==> config.mk <==
export PLATFORM = ihp-sg13g2
export DESIGN_NAME = iram_responder
export DESIGN_NICKNAME = d
export VERILOG_FILES = /design/src/rtl/iram_responder.sv
export SDC_FILE = /design/constraint.sdc
export NUM_CORES = 1
export LEC_CHECK = 0
export ABC_CLOCK_PERIOD_IN_PS = 1900
export BUFFER_PORTS_ARGS = -buffer_cell sg13g2_buf_2
export CAP_MARGIN = 30
export CORE_MARGIN = 18
export CORE_UTILIZATION = 55
export CTS_CLUSTER_SIZE = 7
export DETAILED_ROUTE_END_ITERATION = 6
export GPL_TIMING_DRIVEN = 0
export PLACE_DENSITY = 0.81
export SYNTH_ARGS = -nofsm -noshare
export SYNTH_HDL_FRONTEND = slang
export SYNTH_SLANG_ARGS = --single-unit
==> constraint.sdc <==
create_clock -name clock -period 1.9 [get_ports clock]
set_clock_uncertainty 0.1 [all_clocks]
set_input_delay 0 -clock clock [delete_from_list [all_inputs] [get_ports clock]]
set_output_delay 0 -clock clock [all_outputs]
set_load 0.02 [all_outputs]
==> src/rtl/iram_responder.sv <==
// ============================================================================
// iram_responder
//
// Internal-RAM responder for the control unit's data-memory requests. Holds a
// DEPTH-byte on-chip RAM (register banks, direct space, stack), owns the stack
// pointer, and services one request at a time: direct, register, register-
// indirect (@R0/@R1), push and pop. Each request ends with a one-cycle
// response strobe carrying read data and an error flag.
//
// After reset the RAM is swept to zero, one byte per cycle, before the first
// request is accepted.
//
// Ports
//   clock      in   rising-edge clock
//   reset      in   synchronous, active-high reset
//   req_valid  in   request present
//   req_ready  out  high only when idle (request accepted on valid & ready)
//   req_mode   in   0=DIR 1=REG 2=RIDIR 3=PUSH 4=POP, 5..7 reserved
//   req_rw     in   1=read 0=write (DIR/REG/RIDIR)
//   req_addr   in   direct address (DIR)
//   req_reg    in   register number Rn (REG); bit 0 picks R0/R1 (RIDIR)
//   req_bank   in   register bank
//   req_wdata  in   write / push data
//   rsp_valid  out  one-cycle response strobe
//   rsp_rdata  out  read / pop data, 0 on writes and errors
//   rsp_err    out  error flag, qualified by rsp_valid
//   sp_out     out  current stack pointer
// ============================================================================
module iram_responder #(
    parameter int          DEPTH    = 128,
    parameter logic [7:0]  SP_RESET = 8'h07
) (
    input  logic        clock,
    input  logic        reset,
    input  logic        req_valid,
    output logic        req_ready,
    input  logic [2:0]  req_mode,
    input  logic        req_rw,
    input  logic [7:0]  req_addr,
    input  logic [2:0]  req_reg,
    input  logic [1:0]  req_bank,
    input  logic [7:0]  req_wdata,
    output logic        rsp_valid,
    output logic [7:0]  rsp_rdata,
    output logic        rsp_err,
    output logic [7:0]  sp_out
);

    localparam int             AW        = $clog2(DEPTH);
    localparam logic [AW-1:0]  LAST_ADDR = AW'(DEPTH - 1);
    localparam logic [7:0]     TOP_ADDR  = 8'(DEPTH - 1);

    localparam logic [2:0] M_DIR   = 3'd0;
    localparam logic [2:0] M_REG   = 3'd1;
    localparam logic [2:0] M_RIDIR = 3'd2;
    localparam logic [2:0] M_PUSH  = 3'd3;
    localparam logic [2:0] M_POP   = 3'd4;

    typedef enum logic [2:0] {
        S_CLEAR,
        S_IDLE,
        S_PTR,
        S_ACCESS,
        S_RESP
    } state_e;

    state_e          state_q, state_d;
    logic [AW-1:0]   cnt_q, cnt_d;
    logic [7:0]      sp_q, sp_d;
    logic [2:0]      mode_q, mode_d;
    logic            rw_q, rw_d;
    logic [7:0]      addr_q, addr_d;
    logic [2:0]      reg_q, reg_d;
    logic [1:0]      bank_q, bank_d;
    logic [7:0]      wdata_q, wdata_d;
    logic [7:0]      ptr_q, ptr_d;
    logic [7:0]      rdata_q, rdata_d;
    logic            err_q, err_d;

    logic [7:0]      mem_q [DEPTH];
    logic            mem_we;
    logic [AW-1:0]   mem_waddr;
    logic [7:0]      mem_wdata;

    logic [7:0]      tgt;
    logic [AW-1:0]   tgt_idx;
    logic            acc_err;

    // Effective byte address of the captured request.
    always_comb begin
        unique case (mode_q)
            M_DIR:   tgt = addr_q;
            M_REG:   tgt = {3'b000, bank_q, reg_q};
            M_RIDIR: tgt = ptr_q;
            M_PUSH:  tgt = sp_q + 8'd1;
            M_POP:   tgt = sp_q;
            default: tgt = 8'h00;
        endcase
    end

    assign tgt_idx = tgt[AW-1:0];

    // Error traps are evaluated on the pre-access SP, so SP never wraps and
    // never leaves the RAM range. REG targets are always in range.
    always_comb begin
        unique case (mode_q)
            M_DIR, M_RIDIR: acc_err = (tgt > TOP_ADDR);
            M_REG:          acc_err = 1'b0;
            M_PUSH:         acc_err = (sp_q == TOP_ADDR);
            M_POP:          acc_err = (sp_q == 8'h00);
            default:        acc_err = 1'b1;
        endcase
    end

    // NOTE: every signal driven here gets a default first; a path that skips
    // an assignment would otherwise infer a latch.
    always_comb begin
        state_d   = state_q;
        cnt_d     = cnt_q;
        sp_d      = sp_q;
        mode_d    = mode_q;
        rw_d      = rw_q;
        addr_d    = addr_q;
        reg_d     = reg_q;
        bank_d    = bank_q;
        wdata_d   = wdata_q;
        ptr_d     = ptr_q;
        rdata_d   = rdata_q;
        err_d     = err_q;
        mem_we    = 1'b0;
        mem_waddr = tgt_idx;
        mem_wdata = wdata_q;

        unique case (state_q)
            S_CLEAR: begin
                mem_we    = 1'b1;
                mem_waddr = cnt_q;
                mem_wdata = 8'h00;
                cnt_d     = cnt_q + 1'b1;
                if (cnt_q == LAST_ADDR) begin
                    state_d = S_IDLE;
                end
            end

            S_IDLE: begin
                if (req_valid) begin
                    mode_d  = req_mode;
                    rw_d    = req_rw;
                    addr_d  = req_addr;
                    reg_d   = req_reg;
                    bank_d  = req_bank;
                    wdata_d = req_wdata;
                    state_d = (req_mode == M_RIDIR) ? S_PTR : S_ACCESS;
                end
            end

            // @R0/@R1 live at {bank, 2'b00, r}; only bit 0 of reg picks them.
            S_PTR: begin
                ptr_d   = mem_q[AW'({bank_q, 2'b00, reg_q[0]})];
                state_d = S_ACCESS;
            end

            S_ACCESS: begin
                err_d   = acc_err;
                rdata_d = 8'h00;
                if (!acc_err) begin
                    unique case (mode_q)
                        M_DIR, M_REG, M_RIDIR: begin
                            if (rw_q) begin
                                rdata_d = mem_q[tgt_idx];
                            end else begin
                                mem_we = 1'b1;
                            end
                        end
                        M_PUSH: begin
                            mem_we = 1'b1;
                            sp_d   = sp_q + 8'd1;
                        end
                        M_POP: begin
                            rdata_d = mem_q[tgt_idx];
                            sp_d    = sp_q - 8'd1;
                        end
                        default: ;
                    endcase
                end
                state_d = S_RESP;
            end

            S_RESP: begin
                state_d = S_IDLE;
            end

            default: begin
                state_d = S_CLEAR;
                cnt_d   = '0;
            end
        endcase
    end

    // NOTE: sequential state uses non-blocking assignments so every register
    // samples the values from before the edge.
    always_ff @(posedge clock) begin
        if (reset) begin
            state_q <= S_CLEAR;
            cnt_q   <= '0;
            sp_q    <= SP_RESET;
            mode_q  <= 3'd0;
            rw_q    <= 1'b0;
            addr_q  <= 8'h00;
            reg_q   <= 3'd0;
            bank_q  <= 2'd0;
            wdata_q <= 8'h00;
            ptr_q   <= 8'h00;
            rdata_q <= 8'h00;
            err_q   <= 1'b0;
        end else begin
            state_q <= state_d;
            cnt_q   <= cnt_d;
            sp_q    <= sp_d;
            mode_q  <= mode_d;
            rw_q    <= rw_d;
            addr_q  <= addr_d;
            reg_q   <= reg_d;
            bank_q  <= bank_d;
            wdata_q <= wdata_d;
            ptr_q   <= ptr_d;
            rdata_q <= rdata_d;
            err_q   <= err_d;
        end
    end

    // NOTE: the RAM array has no reset branch so it maps onto RAM cells; the
    // CLEAR sweep zeroes it instead. Writes are blocked while reset is high.
    always_ff @(posedge clock) begin
        if (!reset && mem_we) begin
            mem_q[mem_waddr] <= mem_wdata;
        end
    end

    assign req_ready = (state_q == S_IDLE);
    assign rsp_valid = (state_q == S_RESP);
    assign rsp_rdata = rsp_valid ? rdata_q : 8'h00;
    assign rsp_err   = rsp_valid & err_q;
    assign sp_out    = sp_q;

endmodule

==> results.yml, run 1 <==
clock_tree:
  cts-root-buf: "buf_16"
  clk_pin_slew_worst_paths_ns: 0.02
  clkLatencyLatePin_ns: 0.42
  cts_made_buffers: 204
  cts_max_path_buffers: 4
  cts-htree-levels: 5
  cts_tree: "done"
  cts.sinks: 1084
route:
  detail-route-antenna-nets: 0
  viasPerCell: 6.67
  first_iter_violations: 3004
  via_count: 36600
  drtPass1Iterations: 7
  drc: 0
  routedWlPerCell_um: 43.9
  drt_wl_total_mm: 242
outcome:
  status: "finished with violations"
  violations: "max-fanout violations, negative setup slack"
setup_path:
  reg2reg_from: "mode_q[1]"
  r2r-end: "rdata_q[4]"
  cp_common_cell: "buf_16"
  critPathMaxFanout: 7
  slowest_stage: "mux4_1"
  max_stage_delay_ns: 0.28
  cp-start-kind: "flop"
  worst-r2r-cell-count: 19
  ff2ff_setup_slack_ns: -0.80
  required_ns: 2.09
  critPathKind: "reg2reg"
  cp-end-kind: "flop"
  cp_data_arrival_time_ns: 2.88
  crit_chain: "buf_16 -> buf_16 -> buf_16 -> buf_16 -> nand2b_1 -> nand3_1 -> a22oi_1 -> buf_8 -> buf_16 -> buf_16 -> buf_16 -> buf_16 -> buf_2 -> mux4_1 -> a22oi_1 -> nand3_1 -> and4_2 -> o21ai_1 -> o21ai_1"
floorplanning:
  taps: 0
  die-area_mm2: 0.209
  start_util_pct: 55.3
  die_y_um: 458
  pin_count: 47
  core_area_mm2: 0.177
  die_w_um: 458
  rows: 111
synthesis:
  synthMuxAreaShare_pct: 30.8
  synth_area_mm2: 0.0978
  ys.flop_type: "dfrbpq_1"
  synthSimpleGateAreaFrac_pct: 5.27
  yosysSeqAreaShare_pct: 54.3
  syn_area_per_cell_um2: 26.4
  synth_area_leader_cell: "dfrbpq_1"
  synth_common_cells: "1084 x dfrbpq_1, 1075 x mux2_1, 279 x mux4_1"
  yosys.area.top_type_share_pct: 54.3
  yosysMostFrequentCell: "dfrbpq_1"
  ys_types: 40
  synth_xor_area_share_pct: 0.163
  synth_compound_area_share_pct: 2.36
  synth.area.top_cells: "dfrbpq_1 54%, mux2_1 20%, mux4_1 11%, buf_8 3.7%, buf_4 1.5%"
  yosys_warnings: 1
  synth.ff_latch_count: 1084
  synth_cells: 3698
  synth_comb_area_leader: "multiplexers"
global_route:
  grt_max_degree: 17
  grt_pass1_wl_mm: 335
  grt_pass1_vias: 37100
  overflow: 0
  antenna_found_initial: 0
  track_usage_pct: 14.5
sta:
  finalMaxSlewViolations: 0
  rsz0062_at_grt: "true"
  drv_fanout: 1
  hold_viol: 0
  fin_crit_ns: 2.70
  period_share_pct: 142
  setup_violations: 1072
  relSlewSlack_pct: 81.9
  fmax_mhz: 371
  tightestPinTransition_ns: 0.453
  fin_ws_ns: -0.796
placed_design:
  placed_cells: 5063
  dpl_worst_slack_ns: -2.59
  dpl_cell_area_mm2: 0.108
  numPortBuffers: 45
  hpwlAfterDp_mm: 170
  gp_congestion: 0.538
power_and_ir_drop:
  p_total_w: 0.0552
  pwr_density_cell_mw_per_mm2: 445
  p_leak_nw: 4480
  ir_drop_mv: 14.7
min_path:
  hold_depth: 2
  hold_class: "reg2reg"
  whs_endpoint: "err_q"
  hold_start: "err_q"
cells_and_area:
  diodes: 0
  finalNetCount: 5513
  fin_cells: 5496
  syn_to_final_growth_pct: 26.9
  design_area_mm2: 0.124
  drive_above_1_share_pct: 17.2
job:
  max_cap_violations: 0
## worst max-delay path by stage
stage          slack (ns)      start  cells past startpoint      endpoint
2_1_floorplan       -0.07  sp_out[2]                     14  mem_q[80][0]
3_3_place_gp        -1.01   reg_q[0]                     13    rdata_q[0]
3_5_place_dp        -2.59  mode_q[1]                     21    rdata_q[4]
4_1_cts             -0.74  mode_q[1]                     19    rdata_q[0]
5_1_grt             -0.89  mode_q[1]                     20    rdata_q[3]
6_report            -0.80  mode_q[1]                     19    rdata_q[4]
## layout make-up
class	instances	area, um^2
clock inverters	1	5.44
clock buffers	216	9530
flip-flops and latches	1084	53100
multi-input cells	2137	38100
plain buffers	451	8090
inverters	13	88.9
tie cells	1084	7870
repair buffers	510	7370
fillers	6632	52700
## cell usage in the layout (no fill, tap or decap), drive strengths merged
| cell | synthesis | routed |
|---|---|---|
| a21o | 7 | 7 |
| a22oi | 64 | 64 |
| a21oi | 92 | 92 |
| nand2 | 145 | 145 |
| nand3 | 45 | 45 |
| nor2 | 125 | 125 |
| tiehi | 1 | 1084 |
| or3 | 1 | 1 |
| nand2b | 19 | 19 |
| nand3b | 6 | 6 |
| dfrbpq | 1084 | 1084 |
| nand4 | 4 | 4 |
| or2 | 9 | 9 |
| buf | 463 | 1098 |
| nor3 | 86 | 86 |
| xnor2 | 10 | 10 |
| mux4 | 279 | 279 |
| or4 | 3 | 3 |
| o21ai | 49 | 49 |
| dlygate4sd3 | 0 | 79 |
| a221oi | 16 | 16 |
| mux2 | 1075 | 1075 |
| inv | 13 | 14 |
| and2 | 57 | 57 |
| nor2b | 30 | 30 |
| and3 | 3 | 3 |
| xor2 | 1 | 1 |
| nor4 | 3 | 3 |
| and4 | 8 | 8 |
## report_power, final
group	internal (W)	switching (W)
logic	0.000222	0.000474
clock network	0.0160	0.00757
registers	0.0309	0.00000140
## cell families after synthesis
family	count (synthesis)
flops	1084
compound gates	228
other cells	1
simple gates	544
buf+inv	476
mux	1354
xor+xnor	11
## registers in the layout, indices dropped and copies added, names as in the netlist
| signal | count |
|---|---|
| addr_q | 8 |
| rw_q | 1 |
| mode_q | 3 |
| wdata_q | 8 |
| state_q | 3 |
| err_q | 1 |
| rdata_q | 8 |
| ptr_q | 8 |
| reg_q | 3 |
| mem_q | 1024 |
| cnt_q | 7 |
| bank_q | 2 |
| sp_out | 8 |
## per-layer routing
| metal | wire (um) | GRT usage, % | part of all wire (%) | up-vias |
|---|---|---|---|---|
| Metal5 | 1340 | 0.187 | 0.55 | - |
| Metal4 | 19100 | 1.93 | 7.9 | 82 |
| Metal3 | 105000 | 23.0 | 44 | 1834 |
| Metal2 | 116000 | 33.9 | 48 | 17600 |
| Metal1 | - | - | - | 17100 |
## timing repair
| item | CTS | global route |
|---|---|---|
| gates resized for setup | 493 | 65 |
| setup buffers | 125 | 26 |
| pin swaps | 76 | 51 |
| hold buffers | 79 | 0 |
| endpoints found under the setup margin | 1054 | 1073 |
| hold endpoints to repair | 40 | 0 |
## per-stage QoR
stage	hold WS [ns]	setup TNS, ns	util (%)
4_1_cts	0.0936	-538.62	69.9
3_3_place_gp	0.0751	-390.83	60.1
6_report	0.211	-645.43	70.2
3_5_place_dp	0.0760	-1094.58	61.1
5_1_grt	0.159	-713.99	70.2
2_1_floorplan	0.00576	-16.20	-
## worst max-delay path: cells and delay by family (launching register included)
| kind | cells | cell delay, ns |
|---|---|---|
| buf+inv | 10 | 0.80 |
| flops | 1 | 0.21 |
| compound gates | 4 | 0.51 |
| simple gates | 4 | 0.64 |
| mux | 1 | 0.28 |
(Power assumes the default switching activity.)
==> inputs of run 2 (changes only) <==
- CTS_CLUSTER_DIAMETER: unset -> 50
- SKIP_LAST_GASP: unset -> 1
==> run 2 against run 1 <==
- the run still ends with max-fanout violations, negative setup slack unresolved
- wire length down 0.59%
- worst hold slack gained 0.0022 ns
- cell count grew 0.78%
- sequential power is essentially flat
- die area stayed put
- critical path depth down 6
- global-route usage down 0.071 points
- utilization rose by 0.38 points
- fmax shrank 3.5%
- critical path type unchanged
- highest routed layer unchanged
==> results.yml, run 2 (synthesis results as in run 1) <==
clock_tree:
  cts_max_path_buffers: 4
  cts_made_buffers: 217
  clk_pin_slew_worst_paths_ns: 0.03
  cts.sinks: 1084
  clkLatencyLatePin_ns: 0.43
  cts_tree: "done"
  cts-root-buf: "buf_16"
  cts-htree-levels: 5
sta:
  fin_crit_ns: 2.79
  rsz0062_at_grt: "true"
  fin_ws_ns: -0.894
  setup_violations: 1059
  fmax_mhz: 358
  finalMaxSlewViolations: 0
  period_share_pct: 147
  relSlewSlack_pct: 79.9
  hold_viol: 0
  tightestPinTransition_ns: 0.504
  drv_fanout: 1
  fin_setup_tns_ns: -736.66
cells_and_area:
  top_register: "mem_q"
  drive_above_1_share_pct: 17.2
  finalNetCount: 5510
  diodes: 0
  final_cell_mix: "1084 x tiehi, 1079 x dfrbpq_1, 1070 x mux2_1"
  layout_commonest_cell: "tiehi"
  fillers: 6559
  largest_reg_flops: 1024
  syn_to_final_growth_pct: 27.6
power_and_ir_drop:
  combinationalPowerShare_pct: 1.2
  pwr_density_cell_mw_per_mm2: 461
  p_int_w: 0.0490
  switching_share_pct: 14.8
  p_leak_nw: 4460
  clock_power_share_pct: 45.0
  p_total_w: 0.0575
  ir_drop_mv: 7.81
  power.switching_w: 0.00851
  seq_power_share_pct: 53.8
route:
  routedWlPerCell_um: 43.4
  first_iter_violations: 2892
  detail-route-antenna-nets: 0
  via_count: 36600
  drc: 0
  drtPass1Iterations: 5
  viasPerCell: 6.61
  drt_wl_total_mm: 240
global_route:
  grt_pass1_vias: 36900
  antenna_found_initial: 0
  grt_util_metal4_pct: 2.09
  overflow: 0
  grt_max_degree: 17
  grt_pass1_wl_mm: 334
  track_usage_pct: 14.4
  metal2_usage_pct: 33.4
  busiest_layer: "Metal2"
  metal3_usage_pct: 23.1
setup_path:
  cp-end-kind: "flop"
  critPathMaxFanout: 8
  cp_data_arrival_time_ns: 2.98
  critPathKind: "reg2reg"
  required_ns: 2.09
  ff2ff_setup_slack_ns: -0.89
  cp-start-kind: "flop"
min_path:
  hold_class: "reg2reg"
floorplanning:
  die_w_um: 458
  start_util_pct: 55.3
  rows: 111
  core_area_mm2: 0.177
  die_y_um: 458
  die-area_mm2: 0.209
  pin_count: 47
  taps: 0
outcome:
  violations: "max-fanout violations, negative setup slack"
  status: "finished with violations"
placed_design:
  hpwlAfterDp_mm: 170
  gp_congestion: 0.538
  numPortBuffers: 45
job:
  max_cap_violations: 0
## run 2: cell count changes in the layout (fill, tap and decap cells not counted), moves of 5 or more
cell,previous run,this run
inv_2,1,15
a21oi_1,73,78
dlygate4sd3_1,79,69
buf_2,125,117
a21oi_2,19,14
buf_16,292,303
inv_1,10,32
buf_8,234,243
## run 2: per-layer routing
layer / routed length, um / share of wire (%)
Metal2: 115000 / 48
Metal3: 105000 / 44
Metal4: 18400 / 7.7
Metal5: 975 / 0.41
## run 2: power by group through the flow
stage / clock, W / combinational [W] / sequential (W)
after CTS: 0.0257 / 0.000583 / 0.0309
after global placement: 0 / 0.000439 / 0.0312
final: 0.0259 / 0.000683 / 0.0309
after global routing: 0.0267 / 0.000734 / 0.0309
after detailed placement: 0 / 0.000454 / 0.0312
after floorplan: 0 / 0.000354 / 0.0312
## run 2: area by class of cell
cell class,instances,area (um^2),share of cell area [%]
multi-input combinational,2137,38000,30.5
timing repair buffer,492,6970,5.59
buffer,453,7990,6.40
inverter,13,83.5,0.0669
clock inverter,37,232,0.186
tie,1084,7870,6.30
sequential,1084,53100,42.5
clock buffer,239,10600,8.46
## run 2: worst max-delay path, stage by stage (launching register included)
cell and delay (ns):
dfrbpq_2 0.23, buf_1 0.10, mux2_1 0.18, mux2_2 0.18
a221oi_1 0.40, buf_8 0.18, buf_2 0.09, buf_8 0.08
buf_2 0.20, nor2b_2 0.20, a22oi_1 0.17, a21oi_2 0.18
o21ai_1 0.25, o21ai_1 0.09
## run 2: worst paths after layout
check,start,to,cells past startpoint
setup / recovery,mode_q[1],rdata_q[4],13
setup reg to reg,mode_q[1],rdata_q[4],13
hold / removal,mem_q[78][5],mem_q[78][5],1
hold reg to reg,mem_q[78][5],mem_q[78][5],1
## run 2: repair_timing
| action | in CTS | in global routing |
|---|---|---|
| hold buffers | 69 | 0 |
| setup endpoints to repair | 1055 | 1064 |
| endpoints found under the hold margin | 41 | 0 |
| pin swaps | 56 | 42 |
| gates resized for setup | 475 | 41 |
| setup buffers | 111 | 31 |
## run 2: metrics by stage
| step | hold slack, ns | instances | worst slack [ns] | utilization, % | cell area, um^2 |
|---|---|---|---|---|---|
| floorplan | 0.00576 | 4781 | -0.0734 | - | 106000 |
| global route | 0.143 | 5539 | -0.944 | 70.6 | 125000 |
| detailed placement | 0.0760 | 5063 | -2.59 | 61.1 | 108000 |
| CTS | 0.0976 | 5510 | -0.741 | 70.3 | 124000 |
| finish | 0.213 | 5539 | -0.894 | 70.6 | 125000 |
| global placement | 0.0751 | 4826 | -1.01 | 60.1 | 106000 |
==> inputs of run 3 (changes only) <==
- ABC_AREA: unset -> 1
- PLACE_DENSITY: 0.81 -> 0.8
- SETUP_SLACK_MARGIN: unset -> 0.5
==> run 3 against run 2 <==
- the run still ends with max-fanout violations, negative setup slack unresolved
- sequential cell count is the same
- first-iteration DRC count grew to 3.1 times the previous value
- sequential share of layout area shrank 6.5 points
- clock-buffer cell count grew 9
- worst setup slack lost 0.27 ns
- area after synthesis grew 9.5%
- critical endpoint unchanged
- highest routed layer unchanged
==> results.yml, run 3 <==
outcome:
  status: "finished with violations"
  violations: "max-fanout violations, negative setup slack"
synthesis:
  synth.area.top_cells: "dfrbpq_1 50%, nand3_1 11%, nand2_1 10%, o21ai_1 9.4%, buf_8 5.7%"
  ys_types: 32
  yosysSeqAreaShare_pct: 49.6
  yosys.area.top_type_share_pct: 49.6
  synth.ff_latch_count: 1084
  ys.flop_type: "dfrbpq_1"
  synth_area_leader_cell: "dfrbpq_1"
  yosys_warnings: 1
  synth_cells: 6637
  synth_area_mm2: 0.107
  synth_common_cells: "1542 x nand2_1, 1283 x nand3_1, 1106 x o21ai_1"
  syn_area_per_cell_um2: 16.1
  yosysMostFrequentCell: "nand2_1"
global_route:
  metal2_usage_pct: 42.7
  grt_max_degree: 17
  grt_util_metal4_pct: 4.97
  metal3_usage_pct: 30.6
  grt_pass1_wl_mm: 492
  track_usage_pct: 19.4
  busiest_layer: "Metal2"
  grt_pass1_vias: 56200
  antenna_found_initial: 0
  overflow: 0
min_path:
  whs_endpoint: "wdata_q[3]"
  hold_start: "req_wdata[3]"
  hold_depth: 4
  hold_class: "in2reg"
sta:
  fin_setup_tns_ns: -933.67
  hold_viol: 0
  fin_crit_ns: 3.07
  drv_fanout: 1
  fmax_mhz: 326
  rsz0062_at_grt: "true"
  setup_violations: 1040
  finalMaxSlewViolations: 0
  period_share_pct: 161
  tightestPinTransition_ns: 0.581
  relSlewSlack_pct: 76.8
  fin_ws_ns: -1.17
  hold_ws_ns: 0.0866
route:
  detail-route-antenna-nets: 0
  viasPerCell: 7.09
  drt_wl_total_mm: 385
  drc: 0
  drt-metal2-wl_mm: 153
  first_iter_violations: 9049
  metal4_length_mm: 64.9
  via_count: 63900
  drtPass1Iterations: 6
  routedWlPerCell_um: 42.7
  dr_wl_metal3_mm: 158
power_and_ir_drop:
  pwr_density_cell_mw_per_mm2: 403
  p_leak_nw: 4470
  seq_power_share_pct: 52.1
  p_int_w: 0.0500
  power.switching_w: 0.00945
  clock_power_share_pct: 46.0
  switching_share_pct: 15.9
  combinationalPowerShare_pct: 1.9
  ir_drop_mv: 13.0
clock_tree:
  clkLatencyLatePin_ns: 0.43
  cts_made_buffers: 222
  cts.sinks: 1084
  cts_max_path_buffers: 4
  clk_pin_slew_worst_paths_ns: 0.02
  cts-root-buf: "buf_16"
  cts-htree-levels: 5
  cts_tree: "done"
placed_design:
  dpl_worst_slack_ns: -1.97
  dpl_cell_area_mm2: 0.120
  numPortBuffers: 45
  hpwlAfterDp_mm: 254
  gp_congestion: 0.549
floorplanning:
  die-area_mm2: 0.228
  rows: 116
  taps: 0
  die_w_um: 477
  core_area_mm2: 0.193
  pin_count: 47
  die_y_um: 477
  start_util_pct: 55.4
setup_path:
  cp-end-kind: "flop"
  critPathKind: "reg2reg"
  cp-start-kind: "flop"
  critPathMaxFanout: 8
  worst-r2r-cell-count: 24
  reg2reg_from: "mode_q[1]"
  startpoint: "mode_q[1]"
  required_ns: 2.09
  r2r-end: "rdata_q[4]"
  cp_data_arrival_time_ns: 3.26
  ff2ff_setup_slack_ns: -1.17
cells_and_area:
  final_util_pct: 76.3
  finalNetCount: 8971
  fillers: 6718
  layout_commonest_cell: "nand2_1"
  design_area_mm2: 0.147
  syn_to_final_growth_pct: 37.7
  top_register: "mem_q"
  drive_above_1_share_pct: 19.4
  largest_reg_flops: 1024
  final_cell_mix: "1374 x nand2_1, 1283 x nand3_1, 1106 x o21ai_1"
job:
  max_cap_violations: 0
-- run 3: changes by cell type after synthesis, moves of 140 or more --
cell,previous run,this run
nand2_1,142,1542
nand3_1,45,1283
mux2_1,1075,0
o21ai_1,49,1106
mux4_1,279,0
nand2b_1,17,228
nand3b_1,6,146
-- run 3: timing repair --
item	4_1_cts	5_1_grt
resized for setup	1095	417
hold buffers	40	0
setup endpoints to repair	1091	1093
setup buffers	205	182
hold endpoints to repair	36	0
pin swaps	201	128
-- run 3: cell families (layout without fill, tap and decap cells) --
group,Yosys count,after routing,share of synthesized area [%]
AOI/OAI and AO/OA,1220,1220,10.4
xor gates and xnor gates,6,6,0.0813
buffers and inverters,883,2181,12.7
DFF,1084,1084,49.6
other,1,1085,0.00678
and+or+nand+nor,3443,3443,27.3
-- run 3: power by group through the flow --
stage | registers (W) | clock network [W] | logic [W]
final | 0.0310 | 0.0274 | 0.00112
after global routing | 0.0310 | 0.0279 | 0.00117
after CTS | 0.0310 | 0.0267 | 0.000804
after detailed placement | 0.0312 | 0 | 0.000578
after global placement | 0.0312 | 0 | 0.000547
after floorplan | 0.0312 | 0 | 0.000411
-- run 3: layer usage --
metal   up-vias  share of wire [%]
Metal5        -                2.4
Metal4      609                 17
Metal3     7010                 41
Metal2    29600                 40
Metal1    26700                  -
-- run 3: area by class of cell --
| cell class | count | area, um^2 | area share (%) |
|---|---|---|---|
| tie cells | 1084 | 7870 | 5.33 |
| clock inverters | 51 | 332 | 0.225 |
| diodes | 1 | 5.44 | 0.00369 |
| plain buffers | 743 | 15200 | 10.3 |
| flip-flops and latches | 1084 | 53100 | 36.0 |
| inverters | 140 | 836 | 0.567 |
| repair buffers | 999 | 18000 | 12.2 |
| multi-input cells | 4669 | 41200 | 27.9 |
| clock buffers | 248 | 11000 | 7.45 |
-- run 3: worst max-delay path by stage --
stage | slack [ns] | cells after the start | end
after detailed placement | -1.97 | 26 | rdata_q[7]
after global routing | -1.32 | 26 | mem_q[54][4]
after CTS | -0.99 | 26 | mem_q[113][6]
final | -1.17 | 24 | rdata_q[4]
after global placement | -1.33 | 21 | rdata_q[5]
after floorplan | -0.13 | 19 | mem_q[62][0]
-- run 3: critical path, cell delays in order, from the launching register on --
cell and delay [ns]:
dfrbpq_1 0.19, buf_8 0.09, inv_8 0.03, nor2_2 0.03, buf_1 0.07, buf_2 0.08, buf_1 0.07, nand3_1 0.05
nand2_1 0.08, nor2_2 0.10, buf_8 0.12, buf_2 0.13, buf_1 0.15, buf_1 0.32, nand3_1 0.14, nand3_1 0.10
nand3_1 0.22, nand2_1 0.18, nand2_1 0.09, nand3_1 0.07, nand3_1 0.17, nand3_1 0.11, nand2_2 0.13, nand2_2 0.05
a21oi_1 0.06
-- run 3: stage by stage --
| stage | power (W) | instances |
|---|---|---|
| after floorplan | 0.0316 | 7720 |
| after global placement | 0.0318 | 7765 |
| after detailed placement | 0.0318 | 8292 |
| after CTS | 0.0585 | 8836 |
| after global routing | 0.0601 | 9018 |
| final | 0.0595 | 9019 |
